### src/rtl/if_id_fetch_queue_if.sv
// Handshake bundle between IF, the fetch queue and ID.
// The queue sits on the slave side; the fetch/decode environment uses master.
interface if_id_fetch_queue_if #(
  parameter int ADDR_W = 32,
  parameter int DEPTH  = 4
);
  localparam int CNT_W = $clog2(DEPTH) + 1;

  logic              push_i;
  logic [ADDR_W-1:0] inst_addr_i;
  logic [31:0]       inst_i;
  logic              push_ready_o;
  logic              hd_i;
  logic              flush_i;
  logic              valid_o;
  logic [31:0]       inst_o;
  logic [ADDR_W-1:0] inst_addr_o;
  logic [5:0]        op_o;
  logic [4:0]        rs_o;
  logic [4:0]        rt_o;
  logic [4:0]        rd_o;
  logic [15:0]       imm_o;
  logic [25:0]       jaddr_o;
  logic [CNT_W-1:0]  count_o;

  modport master (
    output push_i, inst_addr_i, inst_i, hd_i, flush_i,
    input  push_ready_o, valid_o, inst_o, inst_addr_o,
    input  op_o, rs_o, rt_o, rd_o, imm_o, jaddr_o, count_o
  );

  modport slave (
    input  push_i, inst_addr_i, inst_i, hd_i, flush_i,
    output push_ready_o, valid_o, inst_o, inst_addr_o,
    output op_o, rs_o, rt_o, rd_o, imm_o, jaddr_o, count_o
  );
endinterface

### src/rtl/if_id_fetch_queue.sv
// DEPTH-entry IF/ID instruction queue: circular buffer updated on the falling
// edge, head presented combinationally and pre-split into MIPS fields.
module if_id_fetch_queue #(
  parameter int          ADDR_W = 32,
  parameter int          DEPTH  = 4,
  parameter logic [31:0] BUBBLE = 32'hFC000000
) (
  input  logic              clk_i,
  input  logic              rst_i,
  if_id_fetch_queue_if.slave q
);
  localparam int PTR_W = $clog2(DEPTH);
  localparam int CNT_W = PTR_W + 1;
  localparam logic [PTR_W-1:0] PTR_ONE = 1;
  localparam logic [CNT_W-1:0] CNT_ONE = 1;
  localparam logic [CNT_W-1:0] CNT_FULL = CNT_W'(DEPTH);

  logic [31:0]       r_inst_mem [DEPTH];
  logic [ADDR_W-1:0] r_addr_mem [DEPTH];
  logic [PTR_W-1:0]  r_rd_ptr;
  logic [PTR_W-1:0]  r_wr_ptr;
  logic [CNT_W-1:0]  r_count;

  logic        w_valid;
  logic        w_full;
  logic        w_pop;
  logic        w_ready;
  logic        w_push;
  logic [31:0] w_inst;

  assign w_valid = (r_count != '0);
  assign w_full  = (r_count == CNT_FULL);
  assign w_pop   = w_valid & ~q.hd_i & ~q.flush_i;
  // A full queue still accepts when the head leaves on the same edge.
  assign w_ready = ~q.flush_i & (~w_full | w_pop);
  assign w_push  = q.push_i & w_ready;

  assign w_inst = w_valid ? r_inst_mem[r_rd_ptr] : BUBBLE;

  assign q.push_ready_o = w_ready;
  assign q.valid_o      = w_valid;
  assign q.inst_o       = w_inst;
  assign q.inst_addr_o  = w_valid ? r_addr_mem[r_rd_ptr] : '0;
  assign q.op_o         = w_inst[31:26];
  assign q.rs_o         = w_inst[25:21];
  assign q.rt_o         = w_inst[20:16];
  assign q.rd_o         = w_inst[15:11];
  assign q.imm_o        = w_inst[15:0];
  assign q.jaddr_o      = w_inst[25:0];
  assign q.count_o      = r_count;

  // Slot contents need no reset: only live slots ever reach the outputs.
  always_ff @(negedge clk_i) begin
    if (w_push && !rst_i) begin
      r_inst_mem[r_wr_ptr] <= q.inst_i;
      r_addr_mem[r_wr_ptr] <= q.inst_addr_i;
    end
  end

  always_ff @(negedge clk_i) begin
    if (rst_i) begin
      r_rd_ptr <= '0;
      r_wr_ptr <= '0;
      r_count  <= '0;
    end else if (q.flush_i) begin
      r_rd_ptr <= r_wr_ptr;
      r_count  <= '0;
    end else begin
      if (w_pop)  r_rd_ptr <= r_rd_ptr + PTR_ONE;
      if (w_push) r_wr_ptr <= r_wr_ptr + PTR_ONE;
      if (w_push && !w_pop)      r_count <= r_count + CNT_ONE;
      else if (w_pop && !w_push) r_count <= r_count - CNT_ONE;
    end
  end
endmodule

### src/flat_wrapper.sv
// flat-port wrapper written by rule: the top's interface ports become plain ports
module if_id_fetch_queue_flat 
#(
  parameter int          ADDR_W = 32,
  parameter int          DEPTH  = 4,
  parameter logic [31:0] BUBBLE = 32'hFC000000
)
  (clk_i, rst_i, q_push_i, q_inst_addr_i, q_inst_i, q_hd_i, q_flush_i, q_push_ready_o, q_valid_o, q_inst_o, q_inst_addr_o, q_op_o, q_rs_o, q_rt_o, q_rd_o, q_imm_o, q_jaddr_o, q_count_o);
  if_id_fetch_queue_if #(.ADDR_W(ADDR_W), .DEPTH(DEPTH)) q_i ();
  input  logic clk_i;
  input  logic rst_i;
  input wire logic [$bits(q_i.push_i)-1:0] q_push_i;
  input wire logic [$bits(q_i.inst_addr_i)-1:0] q_inst_addr_i;
  input wire logic [$bits(q_i.inst_i)-1:0] q_inst_i;
  input wire logic [$bits(q_i.hd_i)-1:0] q_hd_i;
  input wire logic [$bits(q_i.flush_i)-1:0] q_flush_i;
  output wire logic [$bits(q_i.push_ready_o)-1:0] q_push_ready_o;
  output wire logic [$bits(q_i.valid_o)-1:0] q_valid_o;
  output wire logic [$bits(q_i.inst_o)-1:0] q_inst_o;
  output wire logic [$bits(q_i.inst_addr_o)-1:0] q_inst_addr_o;
  output wire logic [$bits(q_i.op_o)-1:0] q_op_o;
  output wire logic [$bits(q_i.rs_o)-1:0] q_rs_o;
  output wire logic [$bits(q_i.rt_o)-1:0] q_rt_o;
  output wire logic [$bits(q_i.rd_o)-1:0] q_rd_o;
  output wire logic [$bits(q_i.imm_o)-1:0] q_imm_o;
  output wire logic [$bits(q_i.jaddr_o)-1:0] q_jaddr_o;
  output wire logic [$bits(q_i.count_o)-1:0] q_count_o;
  assign q_i.push_i = q_push_i;
  assign q_i.inst_addr_i = q_inst_addr_i;
  assign q_i.inst_i = q_inst_i;
  assign q_i.hd_i = q_hd_i;
  assign q_i.flush_i = q_flush_i;
  assign q_push_ready_o = q_i.push_ready_o;
  assign q_valid_o = q_i.valid_o;
  assign q_inst_o = q_i.inst_o;
  assign q_inst_addr_o = q_i.inst_addr_o;
  assign q_op_o = q_i.op_o;
  assign q_rs_o = q_i.rs_o;
  assign q_rt_o = q_i.rt_o;
  assign q_rd_o = q_i.rd_o;
  assign q_imm_o = q_i.imm_o;
  assign q_jaddr_o = q_i.jaddr_o;
  assign q_count_o = q_i.count_o;
  if_id_fetch_queue #(.ADDR_W(ADDR_W), .DEPTH(DEPTH), .BUBBLE(BUBBLE)) u_core (.clk_i(clk_i), .rst_i(rst_i), .q(q_i));
endmodule
### config.mk
export PLATFORM = ihp-sg13g2
export DESIGN_NAME = if_id_fetch_queue_flat
export DESIGN_NICKNAME = d
export VERILOG_FILES = /design/src/rtl/if_id_fetch_queue_if.sv /design/src/rtl/if_id_fetch_queue.sv /design/src/flat_wrapper.sv
export SDC_FILE = /design/constraint.sdc
export NUM_CORES = 1
export LEC_CHECK = 0
export BUFFER_PORTS_ARGS = -buffer_cell sg13g2_buf_2
export CORE_MARGIN = 17
export CORE_UTILIZATION = 61
export DETAILED_ROUTE_END_ITERATION = 6
export GPL_TIMING_DRIVEN = 0
export PLACE_DENSITY = 0.85
export SETUP_SLACK_MARGIN = 0.3
export SLEW_MARGIN = 20
export SYNTH_ARGS = -nofsm -noshare
export SYNTH_HDL_FRONTEND = slang
export SYNTH_SLANG_ARGS = --single-unit
### constraint.sdc
create_clock -name clk_i -period 3.4 [get_ports clk_i]
set_input_delay 0.68 -clock clk_i [delete_from_list [all_inputs] [get_ports clk_i]]
set_output_delay 0.68 -clock clk_i [all_outputs]
set_load 0.01 [all_outputs]
==> results of run 1 <==
power by group:
part / switching [uW] / total, uW / internal [uW]
registers: 277 / 5230 / 4950
logic: 447 / 1130 / 682
clock network: 1950 / 4150 / 2200
total: 2680 / 10500 / 7830
per-stage QoR:
step	hold slack [ns]	area (sq um)	setup TNS, ns
floorplan	0.299	25200	0
global placement	0.308	27000	-0.133
detailed placement	0.309	27400	-277.12
CTS	0.317	33100	-45.01
global route	0.329	35400	-74.42
finish	0.322	35400	-60.56
synth_stat cells (5+ instances only):
cell type and n:
buf_2 11, mux2_1 252, nor3_1 5, mux4_1 64, and2_1 59, buf_16 14, inv_1 6, buf_8 18
buf_1 73, nor2_1 5, or2_1 6, dfrbpq_1 265
layout make-up:
| type | instances | area (sq um) | share of cell area |
|---|---|---|---|
| tie cells | 265 | 1920 | 0.0543 |
| plain buffers | 119 | 2630 | 0.0743 |
| repair buffers | 351 | 6060 | 0.171 |
| clock buffers | 50 | 2070 | 0.0585 |
| inverters | 6 | 61.7 | 0.00174 |
| flip-flops and latches | 265 | 13000 | 0.367 |
| clock inverters | 266 | 1450 | 0.0409 |
| multi-input cells | 426 | 8210 | 0.232 |
worst max-delay path: cells and delay by family, from the launching register on:
family	cells	cell delay [ns]
DFF	1	0.20
buffers and inverters	9	0.73
and+or+nand+nor	2	0.27
state kept, by name, indices dropped and copies added (netlist names), named ones only:
name	flops
u_core.q.count_o	3
u_core.r_addr_mem	128
u_core.r_inst_mem	128
u_core.r_rd_ptr	2
u_core.r_wr_ptr	2
layer usage:
metal | GRT usage | share of wire | up-vias
Metal2 | 0.391 | 0.51 | 5947
Metal5 | 0 | 0.0011 | -
Metal3 | 0.188 | 0.35 | 1059
Metal1 | - | - | 4792
Metal4 | 0.00891 | 0.14 | 15
final timing paths:
path | startpoint | to | cells after the start
hold / removal | u_core.r_addr_mem[1][22]$_DFFE_NP_ | u_core.r_addr_mem[1][22]$_DFFE_NP_ | 1
setup / recovery | u_core.q.count_o[0]$_SDFFE_NP0P_ | q_jaddr_o[6] | 11
setup reg to reg | u_core.q.count_o[1]$_SDFFE_NP0P_ | u_core.r_addr_mem[1][27]$_DFFE_NP_ | 16
hold reg to reg | u_core.r_addr_mem[1][22]$_DFFE_NP_ | u_core.r_addr_mem[1][22]$_DFFE_NP_ | 1
what timing repair did:
item | 4_1_cts | 5_1_grt
endpoints found under the setup margin | 376 | 385
setup buffers | 40 | 62
pin swaps | 10 | 7
gates resized for setup | 199 | 175
logic make-up after synthesis:
logic type / after synthesis
buffers and inverters: 126
other: 1
and+or+nand+nor: 88
AOI/OAI and AO/OA: 14
DFF: 265
muxes: 320
xor gates and xnor gates: 4
cells in the final DEF (no fill, tap or decap), types with 2 or more instances in the layout:
| cell | netlist | routed |
|---|---|---|
| nor2b_2 | 2 | 2 |
| mux2_2 | 4 | 5 |
| nor2_1 | 5 | 5 |
| nor4_2 | 2 | 2 |
| or2_1 | 6 | 6 |
| inv_1 | 6 | 271 |
| buf_8 | 18 | 90 |
| xnor2_1 | 3 | 3 |
| nand4_1 | 3 | 3 |
| a221oi_1 | 2 | 2 |
| nor3_1 | 5 | 4 |
| a21o_1 | 3 | 3 |
| a21oi_2 | 1 | 2 |
| and2_2 | 0 | 26 |
| tiehi | 1 | 265 |
| mux4_1 | 64 | 64 |
| buf_4 | 3 | 10 |
| o21ai_1 | 4 | 4 |
| dfrbpq_2 | 0 | 5 |
| mux2_1 | 252 | 251 |
| buf_1 | 73 | 99 |
| dfrbpq_1 | 265 | 260 |
| buf_16 | 14 | 134 |
| a21oi_1 | 4 | 3 |
| buf_2 | 11 | 187 |
| and2_1 | 59 | 33 |
==> flow_summary.yaml, run 1 <==
min_path:
  hp-class: "reg -> reg"
synthesis:
  synth_area_sq_um: 22900
  syn_inst: 818
  postSynthAreaPerCell_sq_um: 28.0
  yosys.area_share.xor_xnor: 0.00253
  synth_warnings: 1
  synthSimpleGateAreaFrac: 0.0367
  ys_seq_elements: 265
  synth_cell_types: 32
  synth_area_leaders: "dfrbpq_1 57%, mux2_1 20%, mux4_1 11%"
  synth_comb_area_leader: "multiplexers"
  synth_top_area_share: 0.567
  muxShareOfSynthArea: 0.310
  synth_area_leader_cell: "dfrbpq_1"
  synth_compound_area_frac: 0.00673
  seq_area_frac_synth: 0.567
  synth_ff_type: "dfrbpq_1"
layout:
  nFillCells: 378
  syn_to_final_growth_pct: 54.5
  finalNetCount: 1811
  final_core_util: 0.968
  layout-drive-gt1-share: 0.267
  diodes: 0
  fin_cells: 1748
cts:
  clk_latency_ns: 0.38
  clk_pin_slew_ns: 0.04
  numCtsBuffers: 43
  cts_tree: "done"
  cts_htree_levels: 3
  cts_sinks: 265
  cts_buffer_depth: 3
  cts_hold_buffers: 0
  cts_root_buf: "buf_8"
floorplanning:
  coreArea_sq_um: 36600
  num_rows: 50
  dieHeight_microns: 228
  start_util: 0.627
  ioPinCount: 201
  taps: 0
  die_area_sq_um: 51900
  chipWidth_microns: 228
status:
  failed_checks: "negative setup slack"
  run_status: "finished with violations"
timing:
  finalSetupViolations: 253
  layout_setup_ws_ns: -0.536
  rsz0062_at_grt: "true"
  slew-limit-headroom: 0.892
  drv_fanout: 0
  worst_slew_pin_slew_ns: 0.271
  hold_viol_final: 0
  clock_skew_ns: 0.0400
  drv_slew: 0
pwr:
  pwr_density_cell_nw_per_um2: 297
  p_leak_uw: 0.591
  total_power_uw: 10500
  peakVddDrop_v: 0.00463
placement:
  dpl.hpwl_microns: 31800
  place_ws_ns: -1.01
  io_buffers: 197
  dp_cells: 1331
  globalplace.congestion: 0.510
routing:
  vias: 11800
  wire_per_inst_microns: 44.6
  ant_nets: 0
  drt-pass1-iter-count: 5
  drt_iter0_markers: 1349
  drc: 0
  route.metal3.wl_microns: 27300
  wirelength_microns: 77900
  viasPerCell: 6.76
  wl_metal2_microns: 40000
  detailroute.wirelength.metal4_microns: 10600
worst_setup_path:
  crit_chain: "buf_8, nor3_2, buf_8, buf_16, inv_16, buf_16, buf_16, buf_16, and2_2, buf_1, buf_2"
  cp_max_fo: 8
  required_ns: 2.72
  max_stage_delay_ns: 0.20
  critPathKind: "reg -> out"
  end_kind: "primary output"
  critPathSlowestCell: "dfrbpq_2"
  worst_ep_arrival_time_ns: 3.26
  cp-start-kind: "flip-flop"
  regToRegSetupSlack_ns: 1.58
  path_common_cell: "buf_16"
grt:
  grt_pass1_wl_microns: 83100
  antenna_found_initial: 0
  grt_pass1_vias: 10100
  grt_usage: 0.141
  grt_max_degree: 9
  grt_overflow_total: 0
run:
  maxCapViolCount: 0
(Power assumes the default switching activity.)
==> inputs of run 2 (changes only) <==
ABC_AREA = 1   (was not set)
CORE_UTILIZATION = 62   (was 61)
PLACE_DENSITY = 0.86   (was 0.85)
==> run 2 against run 1 <==
Net effect:
- the flow now stops in clock tree synthesis
- area after synthesis up 5.4%
- synthesized cell count up 86%
==> flow_summary.yaml, run 2 <==
status:
  run_status: "did not finish"
  stop_stage: "clock tree synthesis"
  firstError: "[ERROR DPL-0033] detailed placement checks failed during check placement."
synthesis:
  synth_top_area_share: 0.538
  ys_seq_elements: 265
  yosysMostFrequentCell: "o21ai_1"
  seq_area_frac_synth: 0.538
  ys_top_cells_by_count: "329 x o21ai_1, 270 x nand2_1, 265 x dfrbpq_1"
  synth_area_leaders: "dfrbpq_1 54%, o21ai_1 12%, nand2_1 8.1%"
  synth_warnings: 1
  synth_area_leader_cell: "dfrbpq_1"
  postSynthAreaPerCell_sq_um: 15.9
  synth_cell_types: 22
  synth_ff_type: "dfrbpq_1"
  syn_inst: 1522
  synth_area_sq_um: 24100
floorplanning:
  ioPinCount: 201
  dieHeight_microns: 231
  num_rows: 51
  start_util: 0.636
  chipWidth_microns: 231
cts:
  numCtsBuffers: 43
  postCtsSetupRepairBufs: 85
  cts_hold_buffers: 0
  cts_resized: 467
  cts_buffer_depth: 3
  cts_root_buf: "buf_8"
  cts_htree_levels: 3
  cts_sinks: 265
placement:
  globalplace.congestion: 0.544
  place_ws_ns: -0.903
  dpl.hpwl_microns: 44700
  io_buffers: 199
  dp_cells: 2088
[run 2: kinds of logic after synthesis]
group | synth area share
AND/OR/NAND/NOR | 0.156
other | 0.000301
flip-flops | 0.538
XOR/XNOR | 0.000601
AO/OA/AOI/OAI | 0.177
buffers and inverters | 0.128
[run 2: stage by stage]
step | cell area, sq um | hold WS, ns
floorplan | 26800 | 0.264
global placement | 28600 | 0.274
detailed placement | 29400 | 0.279
==> inputs of run 3 (changes only) <==
CORE_UTILIZATION = 40   (was 62)
PLACE_DENSITY = not set   (was 0.86)
PLACE_DENSITY_LB_ADDON = 0.15   (was not set)
SETUP_SLACK_MARGIN = not set   (was 0.3)
==> run 3 against run 2 <==
Net effect:
- the flow now finishes, with violations (negative setup slack)
- synthesized cell count unchanged
- area after synthesis is the same
==> flow_summary.yaml, run 3 <==
status:
  run_status: "finished with violations"
  failed_checks: "negative setup slack"
worst_setup_path:
  path_common_cell: "buf_8"
  cp_max_fo: 8
  required_ns: 2.72
  cp-start-kind: "flip-flop"
  worst_ep_arrival_time_ns: 3.13
  max_stage_delay_ns: 0.18
  critPathKind: "reg -> out"
  end_kind: "primary output"
  crit_chain: "buf_8, buf_1, buf_8, a21o_1, a21oi_2, o21ai_1, buf_2, buf_2, buf_8"
  critPathSlowestCell: "dfrbpq_2"
timing:
  rsz0062_at_grt: "true"
  clock_skew_ns: 0.0114
  drv_fanout: 0
  drv_slew: 0
  hold_viol_final: 0
  worst_slew_pin_slew_ns: 0.283
  layout_setup_ws_ns: -0.409
  hold_ws_ns: 0.283
  slew-limit-headroom: 0.887
  finalSetupViolations: 127
pwr:
  pwr-share-seq: 0.522
  clkPwrFrac: 0.369
  swShare: 0.221
  intPower_uw: 7710
  peakVddDrop_v: 0.00861
  p_leak_uw: 1.76
  p_switching_uw: 2190
  p_comb_frac: 0.109
  pwr_density_cell_nw_per_um2: 282
synthesis:
  synth_cell_types: 22
  synth_ff_type: "dfrbpq_1"
  synth_comb_area_leader: "compound AO/OA/AOI/OAI gates"
  synth_area_leaders: "dfrbpq_1 54%, o21ai_1 12%, nand2_1 8.1%"
  synth_area_sq_um: 24100
  synth_top_area_share: 0.538
  synthSimpleGateAreaFrac: 0.156
  synth_compound_area_frac: 0.177
  synth_area_leader_cell: "dfrbpq_1"
  syn_inst: 1522
  muxShareOfSynthArea: 0
  synth_warnings: 1
  seq_area_frac_synth: 0.538
  postSynthAreaPerCell_sq_um: 15.9
  yosys.area_share.xor_xnor: 0.000601
  yosysMostFrequentCell: "o21ai_1"
  ys_seq_elements: 265
  ys_top_cells_by_count: "329 x o21ai_1, 270 x nand2_1, 265 x dfrbpq_1"
routing:
  wire_per_inst_microns: 26.1
  viasPerCell: 5.13
  drt-pass1-iter-count: 5
  ant_nets: 0
  drc: 0
  drt_iter0_markers: 603
  wirelength_microns: 63800
  vias: 12500
grt:
  grt_overflow_total: 0
  grt_usage: 0.104
  grt_pass1_wl_microns: 93200
  antenna_found_initial: 0
  grt_max_degree: 9
  grt_pass1_vias: 12600
layout:
  fin_area_sq_um: 35100
  final_core_util: 0.591
  nFillCells: 3263
  diodes: 0
  fin_cells: 2444
  layout_commonest_cell: "inv_1"
  regArea_sq_um: 13000
  layout-drive-gt1-share: 0.224
  final_cell_mix: "404 x inv_1, 329 x o21ai_1, 269 x nand2_1"
  syn_to_final_growth_pct: 45.3
  finalNetCount: 2507
  multi_input_area_sq_um: 8440
placement:
  io_buffers: 199
  placed_area_sq_um: 28600
  dp_cells: 2088
  dpl.hpwl_microns: 46300
  globalplace.congestion: 0.502
floorplanning:
  taps: 0
  dieHeight_microns: 280
  num_rows: 64
  die_area_sq_um: 78200
  ioPinCount: 201
  chipWidth_microns: 280
  start_util: 0.407
  coreArea_sq_um: 59300
min_path:
  hp-class: "reg -> reg"
cts:
  cts_buffer_depth: 3
  cts_tree: "done"
  clk_pin_slew_ns: 0.02
  cts_htree_levels: 3
  cts_root_buf: "buf_8"
  cts_sinks: 265
  numCtsBuffers: 43
  clk_latency_ns: 0.35
run:
  maxCapViolCount: 0
-- run 3: cell counts after synthesis --
Identical to the previous run, type by type.
-- run 3: worst paths after layout --
check                                                        start                                  to  slack, ns  cells past startpoint
worst max-delay path                                     flip-flop                        q_inst_o[31]      -0.41                      9
worst max register to register    u_core.q.count_o[1]$_SDFFE_NP0P_  u_core.r_inst_mem[1][11]$_DFFE_NP_       1.85                     14
worst min register to register  u_core.r_inst_mem[0][22]$_DFFE_NP_  u_core.r_inst_mem[0][22]$_DFFE_NP_       0.28                      2
worst min-delay path            u_core.r_inst_mem[0][22]$_DFFE_NP_  u_core.r_inst_mem[0][22]$_DFFE_NP_       0.28                      2
-- run 3: per-stage QoR --
stage / power, uW / setup TNS [ns] / setup slack [ns]
final: 9900 / -41.83 / -0.409
after global routing: 10300 / -58.13 / -0.533
after CTS: 9810 / -49.18 / -0.440
after detailed placement: 6410 / -248.20 / -1.20
after global placement: 6350 / -54.24 / -0.510
after floorplan: 6110 / -0.0198 / -0.00165
-- run 3: layer usage --
layer	part of all wire	GRT usage	wire length, microns	vias to the layer above
Metal5	0.000078	0	5	-
Metal4	0.023	0.00269	1490	2
Metal3	0.43	0.163	27300	206
Metal2	0.55	0.259	35000	5665
Metal1	-	-	-	6676
-- run 3: power by group through the flow --
stage               combinational (uW)  clock, uW  sequential, uW
finish                            1080       3650            5170
global route                      1200       3910            5200
CTS                               1040       3610            5160
detailed placement                 888        334            5190
global placement                   841        334            5170
floorplan                          640        334            5140
-- run 3: logic make-up (layout without fill, tap and decap cells) --
logic type,Yosys count,after routing
XOR/XNOR,1,1
other,1,265
AO/OA/AOI/OAI,468,468
AND/OR/NAND/NOR,471,471
buffers and inverters,316,974
flip-flops,265,265
-- run 3: critical path: cells and delay by family (launching register included) --
kind	cells	cell delay, ns
flops	1	0.18
buf+inv	6	0.66
compound gates	3	0.24
-- run 3: final cells by class --
class	instances	area share
Buffer	168	0.0819
Clock buffer	50	0.0591
Clock inverter	266	0.0413
Inverter	143	0.0238
Multi-Input combinational cell	940	0.241
Sequential cell	265	0.370
Tie cell	265	0.0548
Timing Repair Buffer	347	0.128
-- run 3: what timing repair did --
item,4_1_cts,5_1_grt
endpoints found under the setup margin,344,333
hold buffers,0,0
cloned,0,0
gates resized for setup,328,90
pin swaps,58,56
setup buffers,24,21
==> inputs of run 4 (changes only) <==
BUFFER_PORTS_ARGS = not set   (was -buffer_cell sg13g2_buf_2)
CELL_PAD_IN_SITES_DETAIL_PLACEMENT = 1   (was not set)
CELL_PAD_IN_SITES_GLOBAL_PLACEMENT = 1   (was not set)
DONT_BUFFER_PORTS = 1   (was not set)
SKIP_LAST_GASP = 1   (was not set)
==> run 4 against run 3 <==
Net effect:
- largest cell class unchanged
- critical path type unchanged
- power is 0.35% higher
- routed wire length increased by 6.7%
- the flow still finishes with violations (negative setup slack)
- combinational power barely moved
- first-iteration DRC count down 1.3%
- non-clock buffer count down 201
- core utilization is 2.3 points lower
==> flow_summary.yaml, run 4 (synthesis results as in run 3) <==
grt:
  grt_overflow_total: 0
  grt_max_degree: 9
  grt_pass1_wl_microns: 97900
  grt_usage: 0.110
  grt_pass1_vias: 12800
  metal4_usage: 0.00231
  metal3_usage: 0.165
  grt_use_metal2: 0.285
  grt_busiest_layer: "Metal2"
  antenna_found_initial: 0
worst_setup_path:
  reg2reg_from: "u_core.q.count_o[0]$_SDFFE_NP0P_"
  cp-start-kind: "flip-flop"
  critPathKind: "reg -> out"
  ff2ff_path_depth: 12
  r2r_end: "u_core.r_inst_mem[3][21]$_DFFE_NP_"
  regToRegSetupSlack_ns: 1.76
  cp_max_fo: 7
  critPathSlowestCell: "o21ai_1"
  required_ns: 2.72
  max_stage_delay_ns: 0.32
  end_kind: "primary output"
  worst_ep_arrival_time_ns: 3.17
  crit_chain: "buf_8, inv_16, buf_16, buf_2, o21ai_1, a21oi_1, o21ai_1, buf_2"
pwr:
  p_leak_uw: 1.64
  pwr_density_cell_nw_per_um2: 295
  peakVddDrop_v: 0.00478
timing:
  finalSetupViolations: 127
  clock_skew_ns: 0.0202
  drv_fanout: 0
  slew-limit-headroom: 0.835
  hold_viol_final: 0
  layout_setup_ws_ns: -0.452
  drv_slew: 0
  worst_slew_pin_slew_ns: 0.415
  rsz0062_at_grt: "true"
min_path:
  hold_path_end: "u_core.r_addr_mem[1][5]$_DFFE_NP_"
  holdCritStartpoint: "u_core.r_addr_mem[1][5]$_DFFE_NP_"
  hp-class: "reg -> reg"
  hold_depth: 2
routing:
  drt-pass1-iter-count: 5
  drc: 0
  ant_nets: 0
  drt_iter0_markers: 595
  wire_per_inst_microns: 30.3
  vias: 12200
  wirelength_microns: 68100
  viasPerCell: 5.43
cts:
  clk_pin_slew_ns: 0.02
  numCtsBuffers: 43
  clk_latency_ns: 0.35
  cts_tree: "done"
  cts_root_buf: "buf_8"
  cts_hold_buffers: 0
  cts_sinks: 265
  cts_htree_levels: 3
  cts_buffer_depth: 3
placement:
  dp_cells: 1888
  dpl.hpwl_microns: 48000
  io_buffers: 0
  globalplace.congestion: 0.502
layout:
  final_cell_mix: "405 x inv_1, 329 x o21ai_1, 269 x nand2_1"
  layout_commonest_cell: "inv_1"
  layout-drive-gt1-share: 0.191
  nFillCells: 3918
  fin_cells: 2243
  syn_to_final_growth_pct: 39.7
  finalNetCount: 2306
  final_core_util: 0.568
  diodes: 0
floorplanning:
  num_rows: 64
  dieHeight_microns: 280
  ioPinCount: 201
  die_area_sq_um: 78200
  start_util: 0.407
  chipWidth_microns: 280
  taps: 0
  coreArea_sq_um: 59300
run:
  maxCapViolCount: 0
status:
  failed_checks: "negative setup slack"
  run_status: "finished with violations"
-- run 4: critical path: cells and delay by family (launching register included) --
kind / cells / cell delay, ns
AO/OA/AOI/OAI: 3 / 0.50
buffers and inverters: 5 / 0.45
flip-flops: 1 / 0.19
-- run 4: layout make-up --
type / count / area, sq um / share of cell area
flip-flops and latches: 265 / 13000 / 0.385
multi-input cells: 940 / 8540 / 0.253
plain buffers: 163 / 2970 / 0.0882
repair buffers: 151 / 2930 / 0.0870
clock buffers: 50 / 2070 / 0.0615
tie cells: 265 / 1920 / 0.0570
clock inverters: 266 / 1450 / 0.0429
inverters: 143 / 835 / 0.0248
-- run 4: worst max-delay path by stage --
stage	cells after the start	end	startpoint	slack, ns
2_1_floorplan	8	q_inst_o[12]	u_core.q.count_o[0]$_SDFFE_NP0P_	-0.002
3_3_place_gp	8	q_jaddr_o[21]	u_core.q.count_o[0]$_SDFFE_NP0P_	-0.61
3_5_place_dp	10	q_jaddr_o[21]	u_core.q.count_o[0]$_SDFFE_NP0P_	-0.99
4_1_cts	9	q_op_o[5]	flip-flop	-0.49
5_1_grt	8	q_op_o[2]	flip-flop	-0.54
6_report	8	q_op_o[5]	flip-flop	-0.45
-- run 4: metal layers --
metal	part of all wire	vias to the layer above	wire [microns]
Metal1	-	6277	-
Metal2	0.56	5649	38200
Metal3	0.41	246	27900
Metal4	0.029	0	1960
Metal5	0	-	0
-- run 4: report_power, final --
group	switching, uW	internal (uW)
combinational	566	505
sequential	177	4990
clock	1510	2190
total	2250	7680
-- run 4: timing repair --
item,4_1_cts,5_1_grt
setup buffers,32,19
setup endpoints to repair,337,342
resized for setup,360,147
hold endpoints to repair,0,0
pin swaps,72,55
cloned,1,0
-- run 4: metrics by stage --
step / TNS, ns / cell area, sq um / hold slack [ns] / power (uW) / worst slack [ns]
final: -39.63 / 33700 / 0.284 / 9940 / -0.452
after global routing: -56.09 / 33700 / 0.298 / 10400 / -0.542
after CTS: -87.81 / 32800 / 0.287 / 9810 / -0.487
after detailed placement: -231.08 / 26800 / 0.278 / 6360 / -0.985
after global placement: -58.95 / 26100 / 0.274 / 6290 / -0.606
after floorplan: -0.0198 / 26100 / 0.264 / 6110 / -0.00165
